## src/rtl/breakout_input_ctrl.sv

```systemverilog
// Game-flow FSM, saturating paddle position and lives counter for breakout.
// Optional paddle acceleration is built when PADDLE_ACCEL_EN is defined.
module breakout_input_ctrl #(
  parameter int unsigned PADDLE_MIN   = 0,
  parameter int unsigned PADDLE_MAX   = 600,
  parameter int unsigned PADDLE_STEP  = 4,
  parameter int unsigned LIVES        = 3,
  parameter int unsigned ACCEL_FRAMES = 30
) (
  input  logic       clk,
  input  logic       reset,
  input  logic       left,
  input  logic       right,
  input  logic       start,
  input  logic       frame_tick,
  input  logic       ball_lost,
  input  logic       bricks_cleared,
  output logic [9:0] paddle_x,
  output logic [2:0] state,
  output logic [1:0] lives,
  output logic       serve,
  output logic       run
);

  localparam int unsigned X_W  = 10;
  localparam int unsigned ST_W = 3;
  localparam int unsigned LV_W = 2;
  localparam int unsigned AR_W = 11;

  localparam logic [X_W-1:0]  CENTER = X_W'((PADDLE_MIN + PADDLE_MAX) / 2);
  localparam logic [X_W-1:0]  X_LO   = X_W'(PADDLE_MIN);
  localparam logic [X_W-1:0]  X_HI   = X_W'(PADDLE_MAX);
  localparam logic [AR_W-1:0] A_MIN  = AR_W'(PADDLE_MIN);
  localparam logic [AR_W-1:0] A_MAX  = AR_W'(PADDLE_MAX);
  localparam logic [AR_W-1:0] STEP1  = AR_W'(PADDLE_STEP);
  localparam logic [AR_W-1:0] STEP2  = AR_W'(2 * PADDLE_STEP);
  localparam logic [LV_W-1:0] LV_INIT = LV_W'(LIVES);

  localparam logic [ST_W-1:0] S_IDLE  = 3'd0;
  localparam logic [ST_W-1:0] S_SERVE = 3'd1;
  localparam logic [ST_W-1:0] S_PLAY  = 3'd2;
  localparam logic [ST_W-1:0] S_PAUSE = 3'd3;
  localparam logic [ST_W-1:0] S_OVER  = 3'd4;
  localparam logic [ST_W-1:0] S_WIN   = 3'd5;

  logic            start_prev;
  logic            start_rise;
  logic [ST_W-1:0] state_n;
  logic [LV_W-1:0] lives_n;
  logic [X_W-1:0]  paddle_n;
  logic            serve_n;
  logic            run_n;
  logic            moving;
  logic            go_left;
  logic            go_right;
  logic            dbl;
  logic [AR_W-1:0] step;
  logic [AR_W-1:0] px_wide;
  logic [AR_W-1:0] px_sum;

  assign start_rise = start & ~start_prev;
  assign moving     = (state == S_SERVE) || (state == S_PLAY);
  assign go_left    = left & ~right;
  assign go_right   = right & ~left;
  assign step       = dbl ? STEP2 : STEP1;
  assign px_wide    = AR_W'(paddle_x);
  assign px_sum     = px_wide + step;

`ifdef PADDLE_ACCEL_EN
  localparam int unsigned HC_W = 6;
  logic [HC_W-1:0] hold_cnt;
  logic            hold_dir;

  assign dbl = (hold_cnt == HC_W'(ACCEL_FRAMES)) && (go_right == hold_dir);

  // Counts consecutive held frames in one direction; any break restarts it.
  always_ff @(posedge clk or negedge reset) begin
    if (!reset) begin
      hold_cnt <= '0;
      hold_dir <= 1'b0;
    end else if (!moving || !(go_left ^ go_right)) begin
      hold_cnt <= '0;
    end else if (go_right != hold_dir) begin
      hold_cnt <= frame_tick ? HC_W'(1) : '0;
      hold_dir <= go_right;
    end else if (frame_tick && (hold_cnt != HC_W'(ACCEL_FRAMES))) begin
      hold_cnt <= hold_cnt + HC_W'(1);
    end
  end
`else
  assign dbl = 1'b0 & (ACCEL_FRAMES == 0);
`endif

  // State and registered outputs.
  always_ff @(posedge clk or negedge reset) begin
    if (!reset) begin
      state      <= S_IDLE;
      paddle_x   <= CENTER;
      lives      <= '0;
      serve      <= 1'b0;
      run        <= 1'b0;
      start_prev <= 1'b1;
    end else begin
      state      <= state_n;
      paddle_x   <= paddle_n;
      lives      <= lives_n;
      serve      <= serve_n;
      run        <= run_n;
      start_prev <= start;
    end
  end

  // Next-state logic; bricks_cleared outranks ball_lost outranks start.
  always_comb begin
    state_n = state;
    case (state)
      S_IDLE:  if (start_rise) state_n = S_SERVE;
      S_SERVE: if (start_rise) state_n = S_PLAY;
      S_PLAY: begin
        if (bricks_cleared)  state_n = S_WIN;
        else if (ball_lost)  state_n = (lives <= 2'd1) ? S_OVER : S_SERVE;
        else if (start_rise) state_n = S_PAUSE;
      end
      S_PAUSE: if (start_rise) state_n = S_PLAY;
      S_OVER, S_WIN: if (start_rise) state_n = S_IDLE;
      default: state_n = S_IDLE;
    endcase
  end

  // Output next values; a CENTER reload overrides same-cycle movement.
  always_comb begin
    lives_n  = lives;
    paddle_n = paddle_x;
    serve_n  = 1'b0;
    run_n    = (state_n == S_PLAY);
    if (frame_tick && moving) begin
      if (go_left) begin
        if (px_wide < (A_MIN + step)) paddle_n = X_LO;
        else                          paddle_n = X_W'(px_wide - step);
      end else if (go_right) begin
        if (px_sum > A_MAX) paddle_n = X_HI;
        else                paddle_n = X_W'(px_sum);
      end
    end
    case (state)
      S_IDLE: begin
        if (start_rise) begin
          lives_n  = LV_INIT;
          paddle_n = CENTER;
        end
      end
      S_SERVE: serve_n = start_rise;
      S_PLAY: begin
        if (!bricks_cleared && ball_lost) begin
          if (lives <= 2'd1) begin
            lives_n = '0;
          end else begin
            lives_n  = lives - 2'd1;
            paddle_n = CENTER;
          end
        end
      end
      default: ;
    endcase
  end

endmodule

```

## config.mk

```make
export PLATFORM = ihp-sg13g2
export DESIGN_NAME = breakout_input_ctrl
export DESIGN_NICKNAME = d
export VERILOG_FILES = /design/src/rtl/breakout_input_ctrl.sv
export SDC_FILE = /design/constraint.sdc
export NUM_CORES = 1
export LEC_CHECK = 0
export ABC_CLOCK_PERIOD_IN_PS = 3500
export BUFFER_PORTS_ARGS = -buffer_cell sg13g2_buf_2
export CAP_MARGIN = 20
export CORE_MARGIN = 20
export CORE_UTILIZATION = 25
export DETAILED_ROUTE_END_ITERATION = 12
export MAX_ROUTING_LAYER = Metal4
export PLACE_DENSITY = 0.5
export SLEW_MARGIN = 0
export SYNTH_ARGS = -nofsm -noshare
export SYNTH_HDL_FRONTEND = slang
export SYNTH_SLANG_ARGS = --single-unit
```

## constraint.sdc

```tcl
create_clock -name clk -period 3.5 [get_ports clk]
set_clock_uncertainty 0.2 [all_clocks]
set_input_delay 0.35 -clock clk [delete_from_list [all_inputs] [get_ports clk]]
set_output_delay 0.35 -clock clk [all_outputs]
set_load 0.1 [all_outputs]
```

==> run_summary.xml, run 1 <==
<?xml version="1.0" encoding="UTF-8"?>
<metrics>
  <group name="status">
    <metric name="result_of_the_run" unit="">completed</metric>
  </group>
  <group name="layout">
    <metric name="diodes" unit="">0</metric>
    <metric name="post_layout_nonfiller_instances" unit="">203</metric>
    <metric name="finalCoreUtilization" unit="%">28.71</metric>
    <metric name="flow.area_growth_from_synthesis" unit="%">11.03</metric>
    <metric name="num-fill-cells" unit="">666</metric>
    <metric name="final_layout_size_suffix_gt1_share" unit="%">16.26</metric>
    <metric name="total_area_of_multi_input_combinational_cells" unit="um2">1295</metric>
    <metric name="regArea" unit="um2">881.8</metric>
    <metric name="post_layout_inst_area" unit="um2">2631</metric>
    <metric name="design.final.nets" unit="">211</metric>
  </group>
  <group name="floorplanning">
    <metric name="die-area" unit="um2">18870</metric>
    <metric name="io-pin-count" unit="">25</metric>
    <metric name="floorplan.tapcells" unit="">0</metric>
    <metric name="rows" unit="">25</metric>
    <metric name="floorplan.core_area" unit="um2">9163</metric>
    <metric name="dieHeight" unit="um">137.4</metric>
    <metric name="initial_core_util" unit="%">25.86</metric>
    <metric name="die_width" unit="um">137.4</metric>
  </group>
  <group name="setup_path">
    <metric name="worst_ep_required_time" unit="ps">3370</metric>
    <metric name="setup.worst_path.end_class" unit="">register</metric>
    <metric name="criticalPathCategory" unit="">reg2reg</metric>
    <metric name="worstPathArrival" unit="ps">1370</metric>
    <metric name="cp_slowest_cell" unit="">sg13g2_dfrbpq_1</metric>
    <metric name="cp_max_fo" unit="">8</metric>
    <metric name="r2r_cells" unit="">7</metric>
    <metric name="critical-path-top-delay-family" unit="">buffers and inverters</metric>
    <metric name="cp_num_buf_inv" unit="">2</metric>
    <metric name="timing.critical_path.from_type" unit="">register</metric>
    <metric name="r2r_end" unit="">paddle_x[1]</metric>
    <metric name="r2r_setup_slack" unit="ps">2000</metric>
    <metric name="cp_slowest_stage_delay" unit="ps">240</metric>
    <metric name="reg2reg_from" unit="">state[0]</metric>
    <metric name="critical_path.cell_chain" unit="">buf_1 &gt; xnor2_1 &gt; nor2_1 &gt; buf_1 &gt; and2_1 &gt; a221oi_1 &gt; and2_1</metric>
  </group>
  <group name="cts">
    <metric name="cts.repair.resized" unit="">0</metric>
    <metric name="post-cts-setup-buffers" unit="">0</metric>
    <metric name="cts_root_buffer" unit="">sg13g2_buf_4</metric>
    <metric name="ctsLongestPathBuffers" unit="">2</metric>
    <metric name="clock_tree_from_tritoncts" unit="">built</metric>
    <metric name="path_clk_slew" unit="ps">40</metric>
    <metric name="clock_sink_count" unit="">18</metric>
    <metric name="cts_hold_repair.buffers" unit="">0</metric>
    <metric name="cts_max_level" unit="">2</metric>
    <metric name="cts_buffers" unit="">5</metric>
    <metric name="clk-insertion-delay-late" unit="ps">190</metric>
  </group>
  <group name="timing">
    <metric name="setup_ws" unit="ps">2003</metric>
    <metric name="slew_violations" unit="">0</metric>
    <metric name="final_total_negative_setup_slack" unit="ps">0</metric>
    <metric name="tightest_slew" unit="ps">328.8</metric>
    <metric name="fmax" unit="GHz">0.6678</metric>
    <metric name="final-hold-violation-count" unit="">0</metric>
    <metric name="hold-worst-slack" unit="ps">83.20</metric>
    <metric name="fin_crit" unit="ps">1497</metric>
    <metric name="finalSetupViolCount" unit="">0</metric>
    <metric name="layout_worst_path_cycle_share" unit="%">42.78</metric>
    <metric name="setup_repair_after_global_routing_missed_its_margin" unit="">false</metric>
    <metric name="maxSlewHeadroom" unit="%">86.89</metric>
    <metric name="number_of_max_fanout_violations_in_the_final_report" unit="">0</metric>
  </group>
  <group name="power_and_ir_drop">
    <metric name="power.static_leakage" unit="nW">409.2</metric>
    <metric name="finalPower" unit="mW">1.087</metric>
    <metric name="ir_worst_vdd" unit="mV">1.638</metric>
    <metric name="power_density" unit="nW/um2">413.1</metric>
  </group>
  <group name="placed_design">
    <metric name="numPlacedInstances" unit="">196</metric>
    <metric name="detailedPlace.worstSlack" unit="ps">1910</metric>
    <metric name="gpl.final_weighted_congestion" unit="">0.6296</metric>
    <metric name="dp_hpwl" unit="mm">4.133</metric>
    <metric name="numPortBuffers" unit="">24</metric>
    <metric name="post_place_instance_area" unit="um2">2547</metric>
  </group>
  <group name="hold_path">
    <metric name="worstHoldEndpoint" unit="">paddle_x[0]</metric>
    <metric name="worst_hold_path.num_cells" unit="">1</metric>
    <metric name="hp-start" unit="">paddle_x[0]</metric>
    <metric name="hold_class" unit="">reg2reg</metric>
  </group>
  <group name="synth">
    <metric name="synth.net_count" unit="">176</metric>
    <metric name="yosysSeqAreaShare" unit="%">37.21</metric>
    <metric name="count_of_cell_types_in_the_netlist" unit="">32</metric>
    <metric name="ys_warn_count" unit="">1</metric>
    <metric name="synth_top_cell_area_share" unit="%">37.21</metric>
    <metric name="synth_top_cell_by_area" unit="">sg13g2_dfrbpq_1</metric>
    <metric name="post_synth_instance_area" unit="um2">2370</metric>
    <metric name="yosys-top-cells-count" unit="">18 x sg13g2_dfrbpq_1, 18 x sg13g2_o21ai_1, 17 x sg13g2_a21oi_1</metric>
    <metric name="syn-instance-count" unit="">168</metric>
    <metric name="yosys_most_used_dff" unit="">sg13g2_dfrbpq_1</metric>
    <metric name="synth_area_leaders" unit="">sg13g2_dfrbpq_1 37%, sg13g2_o21ai_1 6.9%, sg13g2_a21oi_1 6.5%</metric>
    <metric name="ys_seq_elements" unit="">18</metric>
    <metric name="post_synth.cell_area_avg" unit="um2">14.10</metric>
  </group>
  <group name="drt">
    <metric name="drtIter0Drc" unit="">88</metric>
    <metric name="wl" unit="mm">5.145</metric>
    <metric name="route.vias.total" unit="">1288</metric>
    <metric name="drtPass1Iterations" unit="">4</metric>
    <metric name="wl_per_cell" unit="um">25.34</metric>
    <metric name="drcViolationCount" unit="">0</metric>
    <metric name="postRouteAntennaNets" unit="">0</metric>
    <metric name="detail_route.vias_per_cell" unit="">6.345</metric>
  </group>
  <group name="grt">
    <metric name="grt_pass1_vias" unit="">1318</metric>
    <metric name="grt_remaining_overflow" unit="">0</metric>
    <metric name="grt_util_all_layers" unit="%">5.422</metric>
    <metric name="grt_first_pass_wirelength" unit="mm">8.301</metric>
    <metric name="number_of_antenna_violations_at_the_first_check_in_global_routing" unit="">0</metric>
    <metric name="largest_net_degree_at_the_start_of_global_routing" unit="">9</metric>
  </group>
  <group name="run">
    <metric name="maxCapViolations" unit="">0</metric>
  </group>
</metrics>
[registers in the layout, indices dropped and copies added (netlist names)]
register,count
paddle_x,10
state,3
lives,2
run,1
serve,1
start_prev,1
[cell usage in the layout, fill, tap and decap left out, types with 2 or more instances in the layout]
cell,count
sg13g2_a21o_1,7
sg13g2_a21oi_1,17
sg13g2_a221oi_1,7
sg13g2_a22oi_1,3
sg13g2_and2_1,6
sg13g2_buf_1,12
sg13g2_buf_2,24
sg13g2_buf_4,5
sg13g2_dfrbpq_1,18
sg13g2_inv_1,14
sg13g2_nand2_1,10
sg13g2_nand2b_1,5
sg13g2_nand3_1,3
sg13g2_nand3b_1,3
sg13g2_nand4_1,4
sg13g2_nor2_1,13
sg13g2_nor2b_1,4
sg13g2_nor3_1,9
sg13g2_nor4_1,3
sg13g2_o21ai_1,18
sg13g2_or2_1,6
sg13g2_xnor2_1,2
[layer usage]
metal | global-route usage, % | routed length, um | up-vias
Metal1 | - | - | 687
Metal2 | 10.17 | 2878 | 584
Metal3 | 5.925 | 2199 | 17
Metal4 | 0 | 67 | 0
Metal5 | - | 0 | -
[cell families (layout without fill, tap and decap cells)]
kind of cell / after synthesis / count (layout) / share of synthesized area, %
compound gates: 52 / 52 / 22.81
buf+inv: 20 / 55 / 8.117
simple gates: 74 / 74 / 29.25
mux: 1 / 1 / 0.7657
xor+xnor: 3 / 3 / 1.838
flops: 18 / 18 / 37.21
[power breakdown]
part	internal, mW	switching, mW
clock network	0.0542	0.0493
logic	0.148	0.416
registers	0.368	0.0506
total	0.571	0.516
[worst reg2reg max path: stages, from the launching register on]
cell and delay [ps]:
sg13g2_dfrbpq_1 240, sg13g2_buf_1 150, sg13g2_xnor2_1 170, sg13g2_nor2_1 80, sg13g2_buf_1 160, sg13g2_and2_1 110, sg13g2_a221oi_1 170, sg13g2_and2_1 120
[worst max path at each step]
| stage | slack, ps | cells after the start | end | start |
|---|---|---|---|---|
| final | 2000 | 7 | paddle_x[1] | state[0] |
| after CTS | 1990 | 7 | paddle_x[0] | state[0] |
| after global placement | 1910 | 7 | paddle_x[7] | left |
| after detailed placement | 1910 | 7 | paddle_x[7] | left |
| after global routing | 1870 | 7 | paddle_x[0] | state[0] |
| after floorplan | 1870 | 7 | paddle_x[1] | state[0] |
[cell type report]
type / instances / area share [%]
inverter: 12 / 2.483
clock buffer: 5 / 2.759
timing repair buffer: 36 / 11.59
sequential: 18 / 33.52
multi-input combinational: 130 / 49.24
clock inverter: 2 / 0.4138
No activity file was read; power rests on OpenSTA's default activity.
==> inputs of run 2 (changes only) <==
--- a/config.mk
+++ b/config.mk
@@ -5,7 +5,7 @@
 export SDC_FILE = /design/constraint.sdc
 export NUM_CORES = 1
 export LEC_CHECK = 0
-export ABC_CLOCK_PERIOD_IN_PS = 3500
+export ABC_CLOCK_PERIOD_IN_PS = 1500
 export BUFFER_PORTS_ARGS = -buffer_cell sg13g2_buf_2
 export CAP_MARGIN = 20
 export CORE_MARGIN = 20
==> constraint.sdc (replaced) <==
create_clock -name clk -period 1.5 [get_ports clk]
set_clock_uncertainty 0.2 [all_clocks]
set_input_delay 0.15 -clock clk [delete_from_list [all_inputs] [get_ports clk]]
set_output_delay 0.15 -clock clk [all_outputs]
set_load 0.1 [all_outputs]
==> run 2 against run 1 <==
Hold slack got worse by 58 ps. Total power increased by 140%. Critical endpoint unchanged. Clock power increased by 140%. Largest cell class unchanged. Combinational power increased by 140%. Non-clock buffer count increased by 10. Highest routed layer unchanged.
==> run_summary.xml, run 2 (synthesized netlist as in run 1, its figures left out) <==
<?xml version="1.0" encoding="UTF-8"?>
<metrics>
  <group name="power_and_ir_drop">
    <metric name="power.static_leakage" unit="nW">405.8</metric>
    <metric name="power_density" unit="nW/um2">937.1</metric>
    <metric name="ir_worst_vdd" unit="mV">7.290</metric>
  </group>
  <group name="floorplanning">
    <metric name="rows" unit="">25</metric>
    <metric name="die-area" unit="um2">18870</metric>
    <metric name="die_width" unit="um">137.4</metric>
    <metric name="initial_core_util" unit="%">25.86</metric>
    <metric name="io-pin-count" unit="">25</metric>
    <metric name="floorplan.core_area" unit="um2">9163</metric>
    <metric name="floorplan.tapcells" unit="">0</metric>
    <metric name="dieHeight" unit="um">137.4</metric>
  </group>
  <group name="setup_path">
    <metric name="cp_slowest_cell" unit="">sg13g2_dlygate4sd3_1</metric>
    <metric name="critical_path.cell_chain" unit="">dlygate4sd3_1 &gt; buf_2 &gt; nand3b_1 &gt; nor3_2 &gt; a21o_1 &gt; a221oi_1 &gt; and2_1</metric>
    <metric name="cp_slowest_stage_delay" unit="ps">360</metric>
    <metric name="worst_ep_required_time" unit="ps">1370</metric>
    <metric name="cp_max_fo" unit="">6</metric>
    <metric name="r2r_setup_slack" unit="ps">140</metric>
    <metric name="setup.worst_path.end_class" unit="">register</metric>
    <metric name="timing.critical_path.from_type" unit="">primary input</metric>
    <metric name="criticalPathCategory" unit="">in2reg</metric>
    <metric name="worstPathArrival" unit="ps">1290</metric>
  </group>
  <group name="layout">
    <metric name="flow.area_growth_from_synthesis" unit="%">16.23</metric>
    <metric name="mostFrequentLayoutCell" unit="">sg13g2_buf_2</metric>
    <metric name="design.final.nets" unit="">221</metric>
    <metric name="largest_register_ffs" unit="">10</metric>
    <metric name="num-fill-cells" unit="">646</metric>
    <metric name="final_layout_size_suffix_gt1_share" unit="%">18.22</metric>
    <metric name="reg_top3" unit="">paddle_x x10, state x3, lives x2</metric>
    <metric name="diodes" unit="">0</metric>
    <metric name="registers.top_by_ff_count" unit="">paddle_x</metric>
    <metric name="mostFrequentLayoutCells" unit="">24 x sg13g2_buf_2, 20 x sg13g2_buf_1, 18 x sg13g2_o21ai_1, 17 x sg13g2_a21oi_1, 14 x sg13g2_inv_1</metric>
    <metric name="post_layout_inst_area" unit="um2">2754</metric>
  </group>
  <group name="cts">
    <metric name="clock_sink_count" unit="">18</metric>
    <metric name="cts_root_buffer" unit="">sg13g2_buf_4</metric>
    <metric name="cts_max_level" unit="">2</metric>
    <metric name="path_clk_slew" unit="ps">40</metric>
    <metric name="ctsLongestPathBuffers" unit="">2</metric>
    <metric name="cts_buffers" unit="">5</metric>
    <metric name="clock_tree_from_tritoncts" unit="">built</metric>
    <metric name="clk-insertion-delay-late" unit="ps">190</metric>
    <metric name="post-cts-setup-buffers" unit="">0</metric>
  </group>
  <group name="grt">
    <metric name="grt_pass1_vias" unit="">1355</metric>
    <metric name="number_of_antenna_violations_at_the_first_check_in_global_routing" unit="">0</metric>
    <metric name="grt_remaining_overflow" unit="">0</metric>
    <metric name="largest_net_degree_at_the_start_of_global_routing" unit="">9</metric>
    <metric name="grt_util_all_layers" unit="%">5.511</metric>
    <metric name="grt_first_pass_wirelength" unit="mm">8.366</metric>
  </group>
  <group name="run">
    <metric name="maxCapViolations" unit="">0</metric>
  </group>
  <group name="placed_design">
    <metric name="gpl.final_weighted_congestion" unit="">0.6127</metric>
    <metric name="post_place_instance_area" unit="um2">2607</metric>
    <metric name="dp_hpwl" unit="mm">4.136</metric>
    <metric name="numPortBuffers" unit="">24</metric>
  </group>
  <group name="drt">
    <metric name="route.vias.total" unit="">1333</metric>
    <metric name="metal2_length" unit="mm">2.765</metric>
    <metric name="drtPass1Iterations" unit="">4</metric>
    <metric name="wl" unit="mm">5.332</metric>
    <metric name="detail_route.vias_per_cell" unit="">6.229</metric>
    <metric name="drtIter0Drc" unit="">54</metric>
    <metric name="postRouteAntennaNets" unit="">0</metric>
    <metric name="drcViolationCount" unit="">0</metric>
    <metric name="dr_wl_metal3" unit="mm">2.409</metric>
    <metric name="wl_per_cell" unit="um">24.92</metric>
    <metric name="routed_wire_length_on_metal4" unit="um">157</metric>
  </group>
  <group name="timing">
    <metric name="maxSlewHeadroom" unit="%">90.60</metric>
    <metric name="final-hold-violation-count" unit="">0</metric>
    <metric name="fmax" unit="GHz">0.7038</metric>
    <metric name="layout_worst_path_cycle_share" unit="%">94.72</metric>
    <metric name="tightest_slew" unit="ps">235.8</metric>
    <metric name="final_total_negative_setup_slack" unit="ps">0</metric>
    <metric name="slew_violations" unit="">0</metric>
    <metric name="number_of_max_fanout_violations_in_the_final_report" unit="">0</metric>
    <metric name="fin_crit" unit="ps">1421</metric>
    <metric name="finalSetupViolCount" unit="">0</metric>
    <metric name="setup_repair_after_global_routing_missed_its_margin" unit="">false</metric>
  </group>
  <group name="hold_path">
    <metric name="hold_class" unit="">in2reg</metric>
  </group>
  <group name="status">
    <metric name="result_of_the_run" unit="">completed</metric>
  </group>
</metrics>
-- run 2: routing by layer --
layer | up-vias | share of wire (%) | GRT usage, %
Metal1 | 703 | - | -
Metal2 | 595 | 52 | 9.729
Metal3 | 35 | 45 | 6.477
Metal4 | 0 | 2.9 | 0
Metal5 | - | 0 | -
-- run 2: worst paths after layout --
check	start	end	cells after the start
max	bricks_cleared	paddle_x[1]	7
min	ball_lost	state[1]	4
max reg2reg	paddle_x[3]	paddle_x[2]	5
min reg2reg	paddle_x[0]	paddle_x[0]	1
max in group asynchronous	reset	paddle_x[1]	3
min in group asynchronous	reset	start_prev	2
-- run 2: critical path, delay by kind of cell --
family	cells	cell delay, ps
buffers and inverters	2	450
and+or+nand+nor	3	380
AOI/OAI and AO/OA	2	310
-- run 2: area by class of cell --
cell class | instances | area [um2] | share of cell area, %
timing repair buffer | 46 | 404.6 | 14.69
clock inverter | 2 | 10.89 | 0.3953
sequential | 18 | 890.9 | 32.35
inverter | 12 | 65.32 | 2.372
multi-input combinational | 130 | 1303 | 47.30
clock buffer | 6 | 79.83 | 2.899
-- run 2: per-stage QoR --
stage | util, % | worst slack (ps) | hold WS [ps] | cells | power [mW]
finish | 30.06 | 79.19 | 24.88 | 214 | 2.581
global route | 30.06 | 21.16 | 10.44 | 214 | 2.743
CTS | 29.98 | 14.58 | 6.885 | 214 | 2.603
detailed placement | 28.46 | 144.1 | 79.62 | 203 | 2.333
global placement | 28.46 | 139.9 | 79.27 | 203 | 2.342
floorplan | - | 1.190 | 0.8382 | 168 | 2.104
-- run 2: what timing repair did --
item,CTS,global route
hold endpoints to repair,4,0
endpoints found under the setup margin,0,6
gates resized for setup,0,1
hold buffers,3,0
-- run 2: where the power goes --
group,switching [mW],total [mW],internal [mW]
combinational,0.976,1.35,0.373
sequential,0.111,0.980,0.869
clock,0.117,0.251,0.134
total,1.20,2.58,1.38
==> inputs of run 3 (changes only) <==
--- a/config.mk
+++ b/config.mk
@@ -9,10 +9,10 @@
 export BUFFER_PORTS_ARGS = -buffer_cell sg13g2_buf_2
 export CAP_MARGIN = 20
 export CORE_MARGIN = 20
-export CORE_UTILIZATION = 25
+export CORE_UTILIZATION = 27
 export DETAILED_ROUTE_END_ITERATION = 12
 export MAX_ROUTING_LAYER = Metal4
-export PLACE_DENSITY = 0.5
+export PLACE_DENSITY = 0.53
 export SLEW_MARGIN = 0
 export SYNTH_ARGS = -nofsm -noshare
 export SYNTH_HDL_FRONTEND = slang
==> run 3 against run 2 <==
Via count is 0.83% higher. Design area is 1.1% lower. First-iteration DRC count increased by 20%. Register-to-register slack barely moved. Global-route usage increased by 0.36 points. Largest power group unchanged. Highest routed layer unchanged.
==> run_summary.xml, run 3 (synthesized netlist as in run 1, its figures left out) <==
<?xml version="1.0" encoding="UTF-8"?>
<metrics>
  <group name="layout">
    <metric name="final_layout_size_suffix_gt1_share" unit="%">19.43</metric>
    <metric name="design.final.nets" unit="">218</metric>
    <metric name="reg_top3" unit="">paddle_x x10, state x3, lives x2</metric>
    <metric name="mostFrequentLayoutCell" unit="">sg13g2_buf_2</metric>
    <metric name="diodes" unit="">0</metric>
    <metric name="finalCoreUtilization" unit="%">32.26</metric>
    <metric name="num-fill-cells" unit="">605</metric>
    <metric name="largest_register_ffs" unit="">10</metric>
    <metric name="mostFrequentLayoutCells" unit="">26 x sg13g2_buf_2, 18 x sg13g2_o21ai_1, 16 x sg13g2_a21oi_1, 16 x sg13g2_buf_1, 14 x sg13g2_inv_1</metric>
    <metric name="flow.area_growth_from_synthesis" unit="%">15.01</metric>
    <metric name="post_layout_nonfiller_instances" unit="">211</metric>
    <metric name="registers.top_by_ff_count" unit="">paddle_x</metric>
  </group>
  <group name="placed_design">
    <metric name="numPortBuffers" unit="">24</metric>
    <metric name="dp_hpwl" unit="mm">4.134</metric>
    <metric name="numPlacedInstances" unit="">201</metric>
    <metric name="gpl.final_weighted_congestion" unit="">0.6027</metric>
  </group>
  <group name="drt">
    <metric name="drcViolationCount" unit="">0</metric>
    <metric name="route.vias.total" unit="">1344</metric>
    <metric name="wl" unit="mm">5.193</metric>
    <metric name="wl_per_cell" unit="um">24.61</metric>
    <metric name="postRouteAntennaNets" unit="">0</metric>
    <metric name="drtIter0Drc" unit="">65</metric>
    <metric name="detail_route.vias_per_cell" unit="">6.370</metric>
    <metric name="drtPass1Iterations" unit="">4</metric>
  </group>
  <group name="setup_path">
    <metric name="setup.worst_path.end_class" unit="">register</metric>
    <metric name="worst_ep_required_time" unit="ps">1350</metric>
    <metric name="timing.critical_path.from_type" unit="">register</metric>
    <metric name="cp_max_fo" unit="">6</metric>
    <metric name="worstPathArrival" unit="ps">1230</metric>
    <metric name="criticalPathCategory" unit="">reg2reg</metric>
  </group>
  <group name="cts">
    <metric name="clock_tree_from_tritoncts" unit="">built</metric>
    <metric name="clk-insertion-delay-late" unit="ps">190</metric>
    <metric name="clock_sink_count" unit="">18</metric>
    <metric name="path_clk_slew" unit="ps">40</metric>
    <metric name="cts_buffers" unit="">5</metric>
    <metric name="cts_max_level" unit="">2</metric>
    <metric name="cts_root_buffer" unit="">sg13g2_buf_4</metric>
    <metric name="ctsLongestPathBuffers" unit="">2</metric>
  </group>
  <group name="power_and_ir_drop">
    <metric name="power.static_leakage" unit="nW">361.8</metric>
    <metric name="ir_worst_vdd" unit="mV">5.313</metric>
    <metric name="netSwitchingFraction" unit="%">46.70</metric>
    <metric name="finalPower" unit="mW">2.570</metric>
    <metric name="power_frac_seq" unit="%">38.3</metric>
    <metric name="internal_power" unit="mW">1.370</metric>
    <metric name="p_comb_share" unit="%">52.1</metric>
    <metric name="power_density" unit="nW/um2">943.1</metric>
    <metric name="netSwitchingPower" unit="mW">1.200</metric>
    <metric name="clkPwrFrac" unit="%">9.6</metric>
  </group>
  <group name="floorplanning">
    <metric name="die-area" unit="um2">17870</metric>
    <metric name="die_width" unit="um">133.7</metric>
    <metric name="io-pin-count" unit="">25</metric>
    <metric name="dieHeight" unit="um">133.7</metric>
    <metric name="rows" unit="">24</metric>
    <metric name="initial_core_util" unit="%">28.05</metric>
    <metric name="floorplan.core_area" unit="um2">8448</metric>
    <metric name="floorplan.tapcells" unit="">0</metric>
  </group>
  <group name="grt">
    <metric name="grt_util_all_layers" unit="%">5.868</metric>
    <metric name="grt_first_pass_wirelength" unit="mm">8.409</metric>
    <metric name="grt_remaining_overflow" unit="">0</metric>
    <metric name="number_of_antenna_violations_at_the_first_check_in_global_routing" unit="">0</metric>
    <metric name="grt_pass1_vias" unit="">1375</metric>
    <metric name="largest_net_degree_at_the_start_of_global_routing" unit="">9</metric>
  </group>
  <group name="timing">
    <metric name="finalSetupViolCount" unit="">0</metric>
    <metric name="number_of_max_fanout_violations_in_the_final_report" unit="">0</metric>
    <metric name="fin_crit" unit="ps">1375</metric>
    <metric name="tightest_slew" unit="ps">238.2</metric>
    <metric name="layout_worst_path_cycle_share" unit="%">91.65</metric>
    <metric name="fmax" unit="GHz">0.7274</metric>
    <metric name="setup_repair_after_global_routing_missed_its_margin" unit="">false</metric>
    <metric name="final_total_negative_setup_slack" unit="ps">0</metric>
    <metric name="final-hold-violation-count" unit="">0</metric>
    <metric name="slew_violations" unit="">0</metric>
    <metric name="maxSlewHeadroom" unit="%">90.50</metric>
    <metric name="hold-worst-slack" unit="ps">7.815</metric>
  </group>
  <group name="hold_path">
    <metric name="hold_class" unit="">in2reg</metric>
  </group>
  <group name="status">
    <metric name="result_of_the_run" unit="">completed</metric>
  </group>
  <group name="run">
    <metric name="maxCapViolations" unit="">0</metric>
  </group>
</metrics>
run 3: stage by stage:
stage | cell area, um2 | setup WS [ps]
floorplan | 2379 | 1.190
global placement | 2596 | 123.5
detailed placement | 2596 | 148.4
CTS | 2720 | 121.8
global route | 2725 | 26.08
finish | 2725 | 125.3
run 3: layout make-up:
cell class	instances	area [um2]	share of cell area, %
multi-input cells	130	1301	47.74
flip-flops and latches	18	890.9	32.69
clock buffers	6	79.83	2.929
repair buffers	43	377.4	13.85
inverters	12	65.32	2.397
clock inverters	2	10.89	0.3995
run 3: power groups by stage:
stage | sequential [mW] | combinational [mW] | clock, mW
global placement | 0.992 | 1.35 | 0
global route | 1.00 | 1.45 | 0.273
floorplan | 1.29 | 0.813 | 0
CTS | 0.984 | 1.35 | 0.255
finish | 0.984 | 1.34 | 0.248
detailed placement | 0.993 | 1.34 | 0
run 3: layer usage:
| metal | vias to the layer above | share of wire, % | track usage [%] | wire length (um) |
|---|---|---|---|---|
| Metal5 | - | 0 | - | 0 |
| Metal3 | 32 | 44 | 6.611 | 2306 |
| Metal2 | 615 | 52 | 10.74 | 2723 |
| Metal1 | 697 | - | - | - |
| Metal4 | 0 | 3.1 | 0 | 163 |
run 3: critical path: stages, from the launching register on:
cell	delay [ps]
sg13g2_dfrbpq_1	250
sg13g2_inv_1	90
sg13g2_a221oi_1	220
sg13g2_o21ai_1	130
sg13g2_a21oi_1	210
sg13g2_a221oi_1	130
run 3: timing repair:
item / CTS / global route
gates resized for setup: 0 / 1
hold buffers: 2 / 0
endpoints found under the hold margin: 5 / 0
setup buffers: 0 / 0
endpoints found under the setup margin: 0 / 1
run 3: path summary, 6_finish.rpt:
path	start	endpoint	slack, ps	cells past startpoint
worst max register to register	paddle_x[3]	paddle_x[2]	130	5
worst max-delay path	paddle_x[3]	paddle_x[2]	130	5
max in group asynchronous	reset	paddle_x[1]	480	3
worst min-delay path	bricks_cleared	state[1]	8	4
min in group asynchronous	reset	state[0]	320	2
worst min register to register	paddle_x[0]	paddle_x[0]	80	1
